**src/rtl/uart_alu_interface.sv**
```systemverilog
// uart_alu_interface: loads operand A, operand B and the opcode from three
// consecutive UART bytes, lets the ALU settle for one cycle, captures the
// result and hands it to the UART transmitter.
//
// Handshake: i_rx_done and i_tx_done are single-cycle pulses, and the FSM
// samples them only in the states that expect them; a pulse seen anywhere
// else is dropped. o_tx_start is a single-cycle request. o_tx_data is held
// from the o_tx_start cycle until i_tx_done closes the transfer, and it stays
// held after that until the next result overwrites it.
module uart_alu_interface #(
    parameter int NB_DATA = 8,
    parameter int NB_OP   = 6
) (
    input  logic               i_clock,
    input  logic               i_reset,
    input  logic               i_rx_done,
    input  logic [NB_DATA-1:0] i_rx_data,
    input  logic [NB_DATA-1:0] i_alu_result,
    input  logic               i_tx_done,
    output logic               o_tx_start,
    output logic [NB_DATA-1:0] o_tx_data,
    output logic [NB_DATA-1:0] o_data_a,
    output logic [NB_DATA-1:0] o_data_b,
    output logic [NB_OP-1:0]   o_operation,
    output logic               o_busy
);

    typedef enum logic [2:0] {
        ST_WAIT_A  = 3'd0,
        ST_WAIT_B  = 3'd1,
        ST_WAIT_OP = 3'd2,
        ST_RESULT  = 3'd3,
        ST_SEND    = 3'd4,
        ST_WAIT_TX = 3'd5
    } state_e;

    state_e             state_q, state_d;
    logic [NB_DATA-1:0] data_a_q, data_a_d;
    logic [NB_DATA-1:0] data_b_q, data_b_d;
    logic [NB_OP-1:0]   operation_q, operation_d;
    logic [NB_DATA-1:0] tx_data_q, tx_data_d;

    // State and held registers; reset abandons any transfer in progress.
    always_ff @(posedge i_clock) begin
        if (i_reset) begin
            state_q     <= ST_WAIT_A;
            data_a_q    <= '0;
            data_b_q    <= '0;
            operation_q <= '0;
            tx_data_q   <= '0;
        end else begin
            state_q     <= state_d;
            data_a_q    <= data_a_d;
            data_b_q    <= data_b_d;
            operation_q <= operation_d;
            tx_data_q   <= tx_data_d;
        end
    end

    // Next state and register loads; every register holds by default.
    always_comb begin
        state_d     = state_q;
        data_a_d    = data_a_q;
        data_b_d    = data_b_q;
        operation_d = operation_q;
        tx_data_d   = tx_data_q;
        case (state_q)
            ST_WAIT_A: begin
                if (i_rx_done) begin
                    data_a_d = i_rx_data;
                    state_d  = ST_WAIT_B;
                end
            end
            ST_WAIT_B: begin
                if (i_rx_done) begin
                    data_b_d = i_rx_data;
                    state_d  = ST_WAIT_OP;
                end
            end
            ST_WAIT_OP: begin
                if (i_rx_done) begin
                    // Only the low bits carry the opcode; the rest is discarded.
                    operation_d = i_rx_data[NB_OP-1:0];
                    state_d     = ST_RESULT;
                end
            end
            ST_RESULT: begin
                // All ALU inputs have been registered for a full cycle now.
                tx_data_d = i_alu_result;
                state_d   = ST_SEND;
            end
            ST_SEND: begin
                state_d = ST_WAIT_TX;
            end
            ST_WAIT_TX: begin
                // A simultaneous rx byte is dropped along with the return.
                if (i_tx_done) begin
                    state_d = ST_WAIT_A;
                end
            end
            default: begin
                // Unused encodings recover to the idle state.
                state_d = ST_WAIT_A;
            end
        endcase
    end

    // Outputs come only from registers or a decode of the state register.
    always_comb begin
        o_tx_start  = (state_q == ST_SEND);
        o_busy      = (state_q == ST_RESULT) || (state_q == ST_SEND) ||
                      (state_q == ST_WAIT_TX);
        o_tx_data   = tx_data_q;
        o_data_a    = data_a_q;
        o_data_b    = data_b_q;
        o_operation = operation_q;
    end

endmodule
```
**config.mk**
```make
export PLATFORM = ihp-sg13g2
export DESIGN_NAME = uart_alu_interface
export DESIGN_NICKNAME = d
export VERILOG_FILES = /design/src/rtl/uart_alu_interface.sv
export SDC_FILE = /design/constraint.sdc
export NUM_CORES = 1
export LEC_CHECK = 0
export BUFFER_PORTS_ARGS = -buffer_cell sg13g2_buf_2
export CAP_MARGIN = 20
export CELL_PAD_IN_SITES_DETAIL_PLACEMENT = 0
export CELL_PAD_IN_SITES_GLOBAL_PLACEMENT = 1
export CORE_MARGIN = 20
export CORE_UTILIZATION = 30
export DETAILED_ROUTE_END_ITERATION = 12
export GPL_ROUTABILITY_DRIVEN = 0
export PLACE_DENSITY_LB_ADDON = 0.1
export RECOVER_POWER = 100
export SLEW_MARGIN = 0
export SYNTH_ARGS = -nofsm -noshare
export SYNTH_HDL_FRONTEND = slang
export SYNTH_SLANG_ARGS = --single-unit
export TNS_END_PERCENT = 30
```
**constraint.sdc**
```tcl
create_clock -name i_clock -period 3.45 [get_ports i_clock]
set_clock_uncertainty 0.15 [all_clocks]
set_input_delay 0.69 -clock i_clock [delete_from_list [all_inputs] [get_ports i_clock]]
set_output_delay 0.69 -clock i_clock [all_outputs]
set_load 0.02 [all_outputs]
```
==> run summary, run 1 <==
Initial Util - 30.95%
CTS Buf Count - 9
Buffers on Ports - 51
Fill cells - 612
Hold WC Path Type - reg -> reg
Power Density - 225.7 nW/um^2
CTS tree - done
hold_ws - 0.1628 ns
worst slew pin tran - 0.7263 ns
critical path fanouts, max - 8
grt ovf - 0
Ys Warns - 1
Tcrit/Tclk final - 50.44%
initial antenna violation count - 0
post-synthesis sequential element count - 33
hpwl dp - 4674 um
cells after synthesis - 143
status - complete, no violations
setup TNS - 0 ns
setup slack, reg-to-reg - 1.97 ns
ys flop type - dfrbpq_1
Final min period - 1.740 ns
pins over their fanout limit - 0
clk root buf - buf_4
Post-Syn Area per Cell - 19.83 sq um
layout cell share with drive strength beyond 1 - 11.57%
Comb power frac - 8.9%
Via density - 4.963
fmax - 574.6 MHz
H-tree levels - 3
Die Y - 137.2 um
first-pass GRT wire length - 9230 um
Switching Fraction - 17.49%
synth cell count leaders - nor2b_1, dfrbpq_1, mux2_1
CTS resizes - 0
drt first pass iters - 4
area of the multi-input gates - 1094 sq um
FF/Latch Area - 1617 sq um
DRT Wirelength - 5847 um
VDD IR max - 1.443 mV
register area share after synthesis - 57.01%
Area Overhead vs Synth - 26.94%
Flop pwr share - 66.6%
Internal - 669.9 uW
Mapped Area - 2836 sq um
Max Cap Viol - 0
GRT Total Usage - 4.567%
Critical Path Source Type - input port
Pins Over Slew Limit - 0
clk slew on worst S/H paths - 0.04 ns
top cell type's share of synthesized area - 57.01%
Hold-fix buffers, CTS - 0
clk buf depth - 2
clock net sink count - 33
Final Setup Violations - 0
core area - 9163 sq um
Max-slew headroom - 71.03%
CP arrival - 1.69 ns
die width - 137.2 um
drc violations - 0
DRT antenna net count - 0
RSZ-0062 raised after global routing - false
count leader, synth - nor2b_1
top cell type by total area after synthesis - dfrbpq_1
worst skew pair latency - 0.22 ns
Leak - 0.3548 uW
WL per Instance - 24.16 um
P_sw - 142.1 uW
worst path required time - 3.40 ns
vias in the first global route - 1365
1st-iter DRT viols - 29
largest net degree at the start of global routing - 9
die area - 18830 sq um
NumNets Final - 257
Clock Power Share - 24.5%
vias post-DR - 1201
crit end category - flop
post-CTS setup buffers - 0
Ant. Diodes - 0
row cnt - 25
# Taps - 0
IO Count - 52
Hold Fails Final Rpt - 0
ranking of synthesized cells by area - dfrbpq_1, mux2_1, nor2b_1
critical path class - in -> reg
Distinct cells, synth - 21
-- power by group through the flow --
stage / Combinational, uW / Clock [uW] / Sequential, uW
6_report: 72.2 / 199 / 541
5_1_grt: 80.5 / 221 / 542
4_1_cts: 76.2 / 207 / 541
3_5_place_dp: 76.0 / 0 / 548
3_3_place_gp: 75.5 / 0 / 547
2_1_floorplan: 43.7 / 0 / 553
-- worst max-delay path, stage by stage --
cell and delay (ns):
buf_1 0.09, nand2b_2 0.06, nor3_1 0.56, mux2_1 0.29
-- per-layer routing --
layer   wire (um)  vias to the layer above  global-route usage (%)
Metal1          -                      665                       -
Metal3       2589                        2                   7.047
Metal4          7                        0                       0
Metal2       3250                      534                   11.82
Metal5          0                        -                       0
-- per-stage QoR --
stage	util, %	area [sq um]	std cells	total power [uW]	setup slack, ns
2_1_floorplan	-	3068	175	596.8	1.919
3_3_place_gp	38.20	3500	226	622.9	1.772
3_5_place_dp	38.20	3500	226	623.6	1.764
4_1_cts	40.04	3669	242	824.9	1.762
5_1_grt	39.29	3600	242	842.8	1.577
6_report	39.29	3600	242	812.4	1.710
-- final timing paths --
path / start / end / cells past startpoint
worst max-delay path: i_rx_done / o_data_a[4]$_SDFFE_PP0P_ / 4
worst min-delay path: o_data_b[0]$_SDFFE_PP0P_ / o_data_b[0]$_SDFFE_PP0P_ / 2
worst max register to register: state_q[2]$_SDFFE_PP0P_ / o_data_a[4]$_SDFFE_PP0P_ / 3
worst min register to register: o_data_b[0]$_SDFFE_PP0P_ / o_data_b[0]$_SDFFE_PP0P_ / 2
-- cell families after synthesis --
logic type | synth area share, %
other | 0.2559
and+or+nand+nor | 18.30
DFF | 57.01
buffers and inverters | 3.903
AOI/OAI and AO/OA | 6.461
muxes | 14.08
-- cell usage in the layout, fill, tap and decap left out --
cell and instances:
buf_4 9, nor3_1 2, dfrbpq_1 33, nand3b_1 1, inv_1 7, and2_1 1
mux2_1 22, buf_1 45, nand2b_1 3, a21oi_1 11, buf_2 17, o21ai_1 8
nor2b_1 34, nand2_1 3, nand3_1 8, nor2b_2 1, a22oi_1 1, nand2b_2 1
nor2_1 2, tiehi 33
-- flip-flops by register name, summed over array words and instances, names as in the netlist --
signal / cells
o_data_a: 8
o_data_b: 8
o_operation: 6
o_tx_data: 8
state_q: 3
-- layout make-up --
class	count	share of cell area [%]
clock buffers	9	3.629
clock inverters	7	1.058
multi-input cells	98	30.39
flip-flops and latches	33	44.91
tie cells	33	6.653
repair buffers	62	13.36
(Power assumes the default switching activity.)
==> inputs of run 2 (changes only) <==
==> constraint.sdc (replaced) <==
create_clock -name i_clock -period 1.6 [get_ports i_clock]
set_clock_uncertainty 0.15 [all_clocks]
set_input_delay 0.32 -clock i_clock [delete_from_list [all_inputs] [get_ports i_clock]]
set_output_delay 0.32 -clock i_clock [all_outputs]
set_load 0.02 [all_outputs]
==> run summary, run 2 (synthesis results as in run 1) <==
hpwl dp - 4592 um (-1.7%)
commonest non-fill, non-tap cells in the layout - buf_1, nor2b_1, dfrbpq_1, tiehi, mux2_1
pins over their fanout limit - 0 (unchanged)
Buffers on Ports - 51 (unchanged)
final worst slack - 0.3078 ns (-1.402 ns)
H-tree levels - 3 (unchanged)
Initial Util - 30.95% (unchanged)
CTS resizes - 0 (unchanged)
VDD IR max - 2.206 mV (+53%)
FF-to-FF End - o_data_a[3]$_SDFFE_PP0P_
Final min period - 1.292 ns
clk buf depth - 2 (unchanged)
Power Density - 482.0 nW/um^2 (+110%)
vias in the first global route - 1387 (+1.6%)
row cnt - 25 (unchanged)
Pins Over Slew Limit - 0 (unchanged)
grt ovf - 0 (unchanged)
IO Count - 52 (unchanged)
final cell utilization of the core - 39.47% (+0.18 points)
GRT Total Usage - 4.530% (-0.037 points)
worst path required time - 1.13 ns (-2.27 ns)
DRT Wirelength - 5769 um (-1.3%)
clk root buf - buf_4
Reg-to-Reg Start - state_q[2]$_SDFFE_PP0P_
Critical Path Source Type - flop
CP arrival - 0.82 ns (-0.87 ns)
initial antenna violation count - 0 (unchanged)
CTS Buf Count - 9 (unchanged)
Tcrit/Tclk final - 80.76%
die area - 18830 sq um (unchanged)
setup slack, reg-to-reg - 0.39 ns (-1.58 ns)
Max Cap Viol - 0 (unchanged)
worst skew pair latency - 0.22 ns (about the same)
drt first pass iters - 4 (unchanged)
leading cell type in the layout, fill and taps excluded - buf_1
Hold Fails Final Rpt - 0 (unchanged)
Hold EP - o_data_b[7]$_SDFFE_PP0P_
DP Worst Slack - 0.3460 ns (-1.418 ns)
first-pass GRT wire length - 9172 um (-0.63%)
clock net sink count - 33 (unchanged)
critical path fanouts, max - 8 (unchanged)
Max-slew headroom - 88.88% (+18 points)
RSZ-0062 raised after global routing - false
layout cell share with drive strength beyond 1 - 12.30% (+0.72 points)
worst slew pin tran - 0.2789 ns (-0.4475 ns)
core area - 9163 sq um (unchanged)
Final Setup Violations - 0 (unchanged)
post-CTS setup buffers - 0 (unchanged)
drc violations - 0 (unchanged)
DRT antenna net count - 0 (unchanged)
Die Y - 137.2 um (unchanged)
Hold Crit Start - i_rx_data[7]
Hold WC Path Type - in -> reg
# Taps - 0 (unchanged)
Area Overhead vs Synth - 27.51%
clk slew on worst S/H paths - 0.04 ns (about the same)
vias post-DR - 1199 (-0.17%)
WL per Instance - 23.64 um (-2.1%)
status - complete, no violations
Via density - 4.914 (-0.98%)
CTS tree - done
Ant. Diodes - 0 (unchanged)
Overall Power - 1743 uW (+110%)
Hold-fix buffers, CTS - 0 (unchanged)
crit end category - output port
critical path class - reg -> out
die width - 137.2 um (unchanged)
worst reg2reg path depth - 4 (+1)
largest net degree at the start of global routing - 9 (unchanged)
worst hold stages - 3 (+1)
Leak - 0.3555 uW (+0.21%)
NumNets Final - 259 (+0.78%)
1st-iter DRT viols - 25 (-14%)
fmax - 773.9 MHz
setup TNS - 0 ns (unchanged)
-- run 2: layout make-up --
type	instances	area, sq um
fillers	613	5547
tie cells	33	239.5
clock buffers	9	130.6
repair buffers	64	500.8
flip-flops and latches	33	1617
multi-input cells	98	1090
clock inverters	7	38.10
-- run 2: worst max-delay path by stage --
stage | start | endpoint | slack [ns] | cells after the start
after detailed placement | i_rx_done | o_data_b[5]$_SDFFE_PP0P_ | 0.35 | 6
after global routing | state_q[1]$_SDFFE_PP0P_ | o_busy | 0.24 | 3
after CTS | state_q[1]$_SDFFE_PP0P_ | o_busy | 0.29 | 3
after global placement | i_rx_done | o_operation[3]$_SDFFE_PP0P_ | 0.37 | 4
final | state_q[1]$_SDFFE_PP0P_ | o_busy | 0.31 | 3
after floorplan | i_rx_done | o_data_a[0]$_SDFFE_PP0P_ | 0.44 | 4
-- run 2: where the power goes --
group | switching, uW | total [uW] | internal (uW)
Clock | 200 | 419 | 219
Combinational | 86.3 | 157 | 70.3
Sequential | 10.8 | 1170 | 1160
Total | 297 | 1740 | 1450
-- run 2: worst max-delay path, stage by stage (launching register included) --
cell and delay, ns:
dfrbpq_1 0.26, nand3b_1 0.16, nand2_1 0.06, buf_1 0.13
-- run 2: routing by layer --
layer	wire length [um]	global-route usage, %
Metal3	2570	7.599
Metal5	0	0
Metal2	3187	10.91
Metal4	11	0
-- run 2: stage by stage --
stage / hold WS, ns / std cells / instance area [sq um]
4_1_cts: 0.1180 / 244 / 3690
2_1_floorplan: 0.1431 / 175 / 3068
5_1_grt: 0.1281 / 244 / 3616
3_5_place_dp: 0.1562 / 228 / 3522
6_report: 0.1280 / 244 / 3616
3_3_place_gp: 0.1494 / 228 / 3522
==> inputs of run 3 (changes only) <==
--- a/config.mk
+++ b/config.mk
@@ -5,6 +5,7 @@
 export SDC_FILE = /design/constraint.sdc
 export NUM_CORES = 1
 export LEC_CHECK = 0
+export ABC_AREA = 1
 export BUFFER_PORTS_ARGS = -buffer_cell sg13g2_buf_2
 export CAP_MARGIN = 20
 export CELL_PAD_IN_SITES_DETAIL_PLACEMENT = 0
==> constraint.sdc (replaced) <==
create_clock -name i_clock -period 1.1 [get_ports i_clock]
set_clock_uncertainty 0.15 [all_clocks]
set_input_delay 0.22 -clock i_clock [delete_from_list [all_inputs] [get_ports i_clock]]
set_output_delay 0.22 -clock i_clock [all_outputs]
set_load 0.02 [all_outputs]
==> run summary, run 3 <==
status - finished with violations
failing checks - setup timing
VDD IR max - 11.20 mV (+410%)
count leader, synth - dfrbpq_1
critical path fanouts, max - 4 (-4)
Internal - 2212 uW (+53%)
Ys Warns - 1 (unchanged)
cells after synthesis - 170 (+19%)
setup TNS - -0.001733 ns (-0.001733 ns)
Area Overhead vs Synth - 30.87%
worst path required time - 0.73 ns (-0.40 ns)
GRT Total Usage - 4.497% (-0.033 points)
Ant. Diodes - 0 (unchanged)
core area - 9253 sq um (+0.99%)
# Taps - 0 (unchanged)
top cell type's share of synthesized area - 55.69% (-1.3 points)
ys flop type - dfrbpq_1
Buffers on Ports - 51 (unchanged)
top cell type by total area after synthesis - dfrbpq_1
Pins Over Slew Limit - 0 (unchanged)
P_sw - 559.6 uW (+88%)
first-pass GRT wire length - 9259 um (+0.95%)
largest net degree at the start of global routing - 9 (unchanged)
Slowest cell on crit path - dfrbpq_2
Switching Fraction - 20.19% (+3.1 points)
IO Count - 52 (unchanged)
Power Density - 729.6 nW/um^2 (+51%)
Final min period - 1.102 ns
Crit path max-delay family - flip-flops
critical path class - reg -> out
Flop pwr share - 64.2% (-2.7 points)
Die Y - 138.4 um (+0.83%)
final worst slack - -0.001733 ns (-0.3095 ns)
Post-Syn Area per Cell - 17.08 sq um (-14%)
row cnt - 25 (unchanged)
Tcrit/Tclk final - 100.2%
NumNets Final - 305 (+18%)
DRT antenna net count - 0 (unchanged)
grt ovf - 0 (unchanged)
vias post-DR - 1381 (+15%)
clk buf depth - 2 (unchanged)
Via density - 4.762 (-3.1%)
CTS Buf Count - 9 (unchanged)
synth cell count leaders - dfrbpq_1, a21oi_1, inv_1
Clock Power Share - 22.4% (-1.7 points)
clk root buf - buf_4
CTS tree - done
leading cell type in the layout, fill and taps excluded - buf_1
pins over their fanout limit - 0 (unchanged)
DRT Wirelength - 5861 um (+1.6%)
Leak - 0.3472 uW (-2.4%)
Hold Fails Final Rpt - 0 (unchanged)
Buf+Inv Stages, Crit Path - 1 (unchanged)
register area share after synthesis - 55.69% (-1.3 points)
crit-path max cell delay - 0.20 ns (-0.06 ns)
Critical Path Source Type - flop
cell chain of the critical path - nand3b_1 > nand2_1 > buf_2
H-tree levels - 3 (unchanged)
clock net sink count - 33 (unchanged)
commonest non-fill, non-tap cells in the layout - buf_1, inv_1, tiehi
Distinct cells, synth - 21 (unchanged)
Overall Power - 2772 uW (+59%)
Final Setup Violations - 1 (+1)
hpwl dp - 4652 um (+1.3%)
1st-iter DRT viols - 61 (+140%)
Comb power frac - 13.4% (+4.4 points)
CP arrival - 0.73 ns (-0.09 ns)
WL per Instance - 20.21 um (-15%)
RSZ-0062 raised after global routing - true
Hold WC Path Type - in -> reg
vias in the first global route - 1462 (+5.4%)
clk slew on worst S/H paths - 0.04 ns (about the same)
drc violations - 0 (unchanged)
crit end category - output port
Max Cap Viol - 0 (unchanged)
die width - 138.4 um (+0.83%)
Max-slew headroom - 91.46% (+2.6 points)
Mapped Area - 2903 sq um (+2.4%)
worst skew pair latency - 0.22 ns (about the same)
fmax - 907.7 MHz
post-synthesis sequential element count - 33 (unchanged)
layout cell share with drive strength beyond 1 - 20.34% (+8.0 points)
Fill cells - 631 (+2.9%)
Initial Util - 31.37% (+0.42 points)
initial antenna violation count - 0 (unchanged)
worst slew pin tran - 0.2141 ns (-0.06480 ns)
drt first pass iters - 4 (unchanged)
ranking of synthesized cells by area - dfrbpq_1, a21oi_1, o21ai_1
die area - 19150 sq um (+1.7%)
==> run 3: changes by cell type after synthesis, sizes merged, moves of 3 or more <==
cell,previous run,this run
nand3,8,3
mux2,22,0
nor2b,35,3
nor3,2,7
nor2,2,16
nand2b,4,1
nand2,3,13
a21oi,11,28
inv,0,30
o21ai,8,24
==> run 3: worst reg2reg max path, delay by kind of cell (launching register included) <==
| kind | cells | stage delay (ns) |
|---|---|---|
| AO/OA/AOI/OAI | 1 | 0.07 |
| buffers and inverters | 4 | 0.40 |
| flip-flops | 1 | 0.20 |
| AND/OR/NAND/NOR | 1 | 0.14 |
==> run 3: logic make-up (layout without fill, tap and decap cells) <==
kind of cell | Yosys count | after routing | share of synthesized area, %
compound gates | 52 | 52 | 16.25
buf+inv | 40 | 128 | 13.75
flops | 33 | 33 | 55.69
other cells | 1 | 33 | 0.2500
simple gates | 44 | 44 | 14.06
==> run 3: worst paths after layout <==
kind | from | endpoint | slack [ns] | cells past startpoint
min reg2reg | o_tx_data[6]$_SDFFE_PP0P_ | o_tx_data[6]$_SDFFE_PP0P_ | 0.13 | 2
max reg2reg | state_q[2]$_SDFFE_PP0P_ | o_tx_data[7]$_SDFFE_PP0P_ | 0.01 | 6
min | i_alu_result[2] | o_tx_data[2]$_SDFFE_PP0P_ | 0.05 | 3
max | state_q[2]$_SDFFE_PP0P_ | o_busy | -0.002 | 3
==> run 3: routing by layer <==
metal	global-route usage, %	wire length [um]
Metal5	0	0
Metal3	7.932	2848
Metal2	10.31	2951
Metal4	0	61
==> run 3: layout make-up <==
cell class	count	area (sq um)	share of cell area [%]
tie cells	33	239.5	6.304
multi-input cells	96	892.7	23.50
clock inverters	7	38.10	1.003
clock buffers	9	130.6	3.438
repair buffers	82	693.1	18.24
flip-flops and latches	33	1620	42.65
inverters	30	185.1	4.871
==> run 3: per-stage QoR <==
stage	utilization, %	worst slack [ns]	cell area (sq um)	hold WS, ns	std cells
detailed placement	38.37	0.02011	3551	0.1288	262
global route	41.06	-0.09035	3799	0.03238	290
finish	41.06	-0.001733	3799	0.04920	290
CTS	40.78	-0.04144	3774	0.03684	284
floorplan	-	0.09410	3135	0.1746	202
global placement	38.37	0.006592	3551	0.1274	262
==> run 3: repair_timing <==
item                                    4_1_cts  5_1_grt
pin swaps                                     1        4
setup buffers                                 7        6
hold buffers                                  0        0
resized for setup                             5       11
endpoints found under the setup margin        3       25
==> run 3: power by group through the flow <==
stage	sequential [uW]	clock (uW)	combinational, uW
floorplan	1850	0	205
detailed placement	1810	0	360
global placement	1810	0	362
CTS	1780	655	378
finish	1780	622	371
global route	1790	712	419
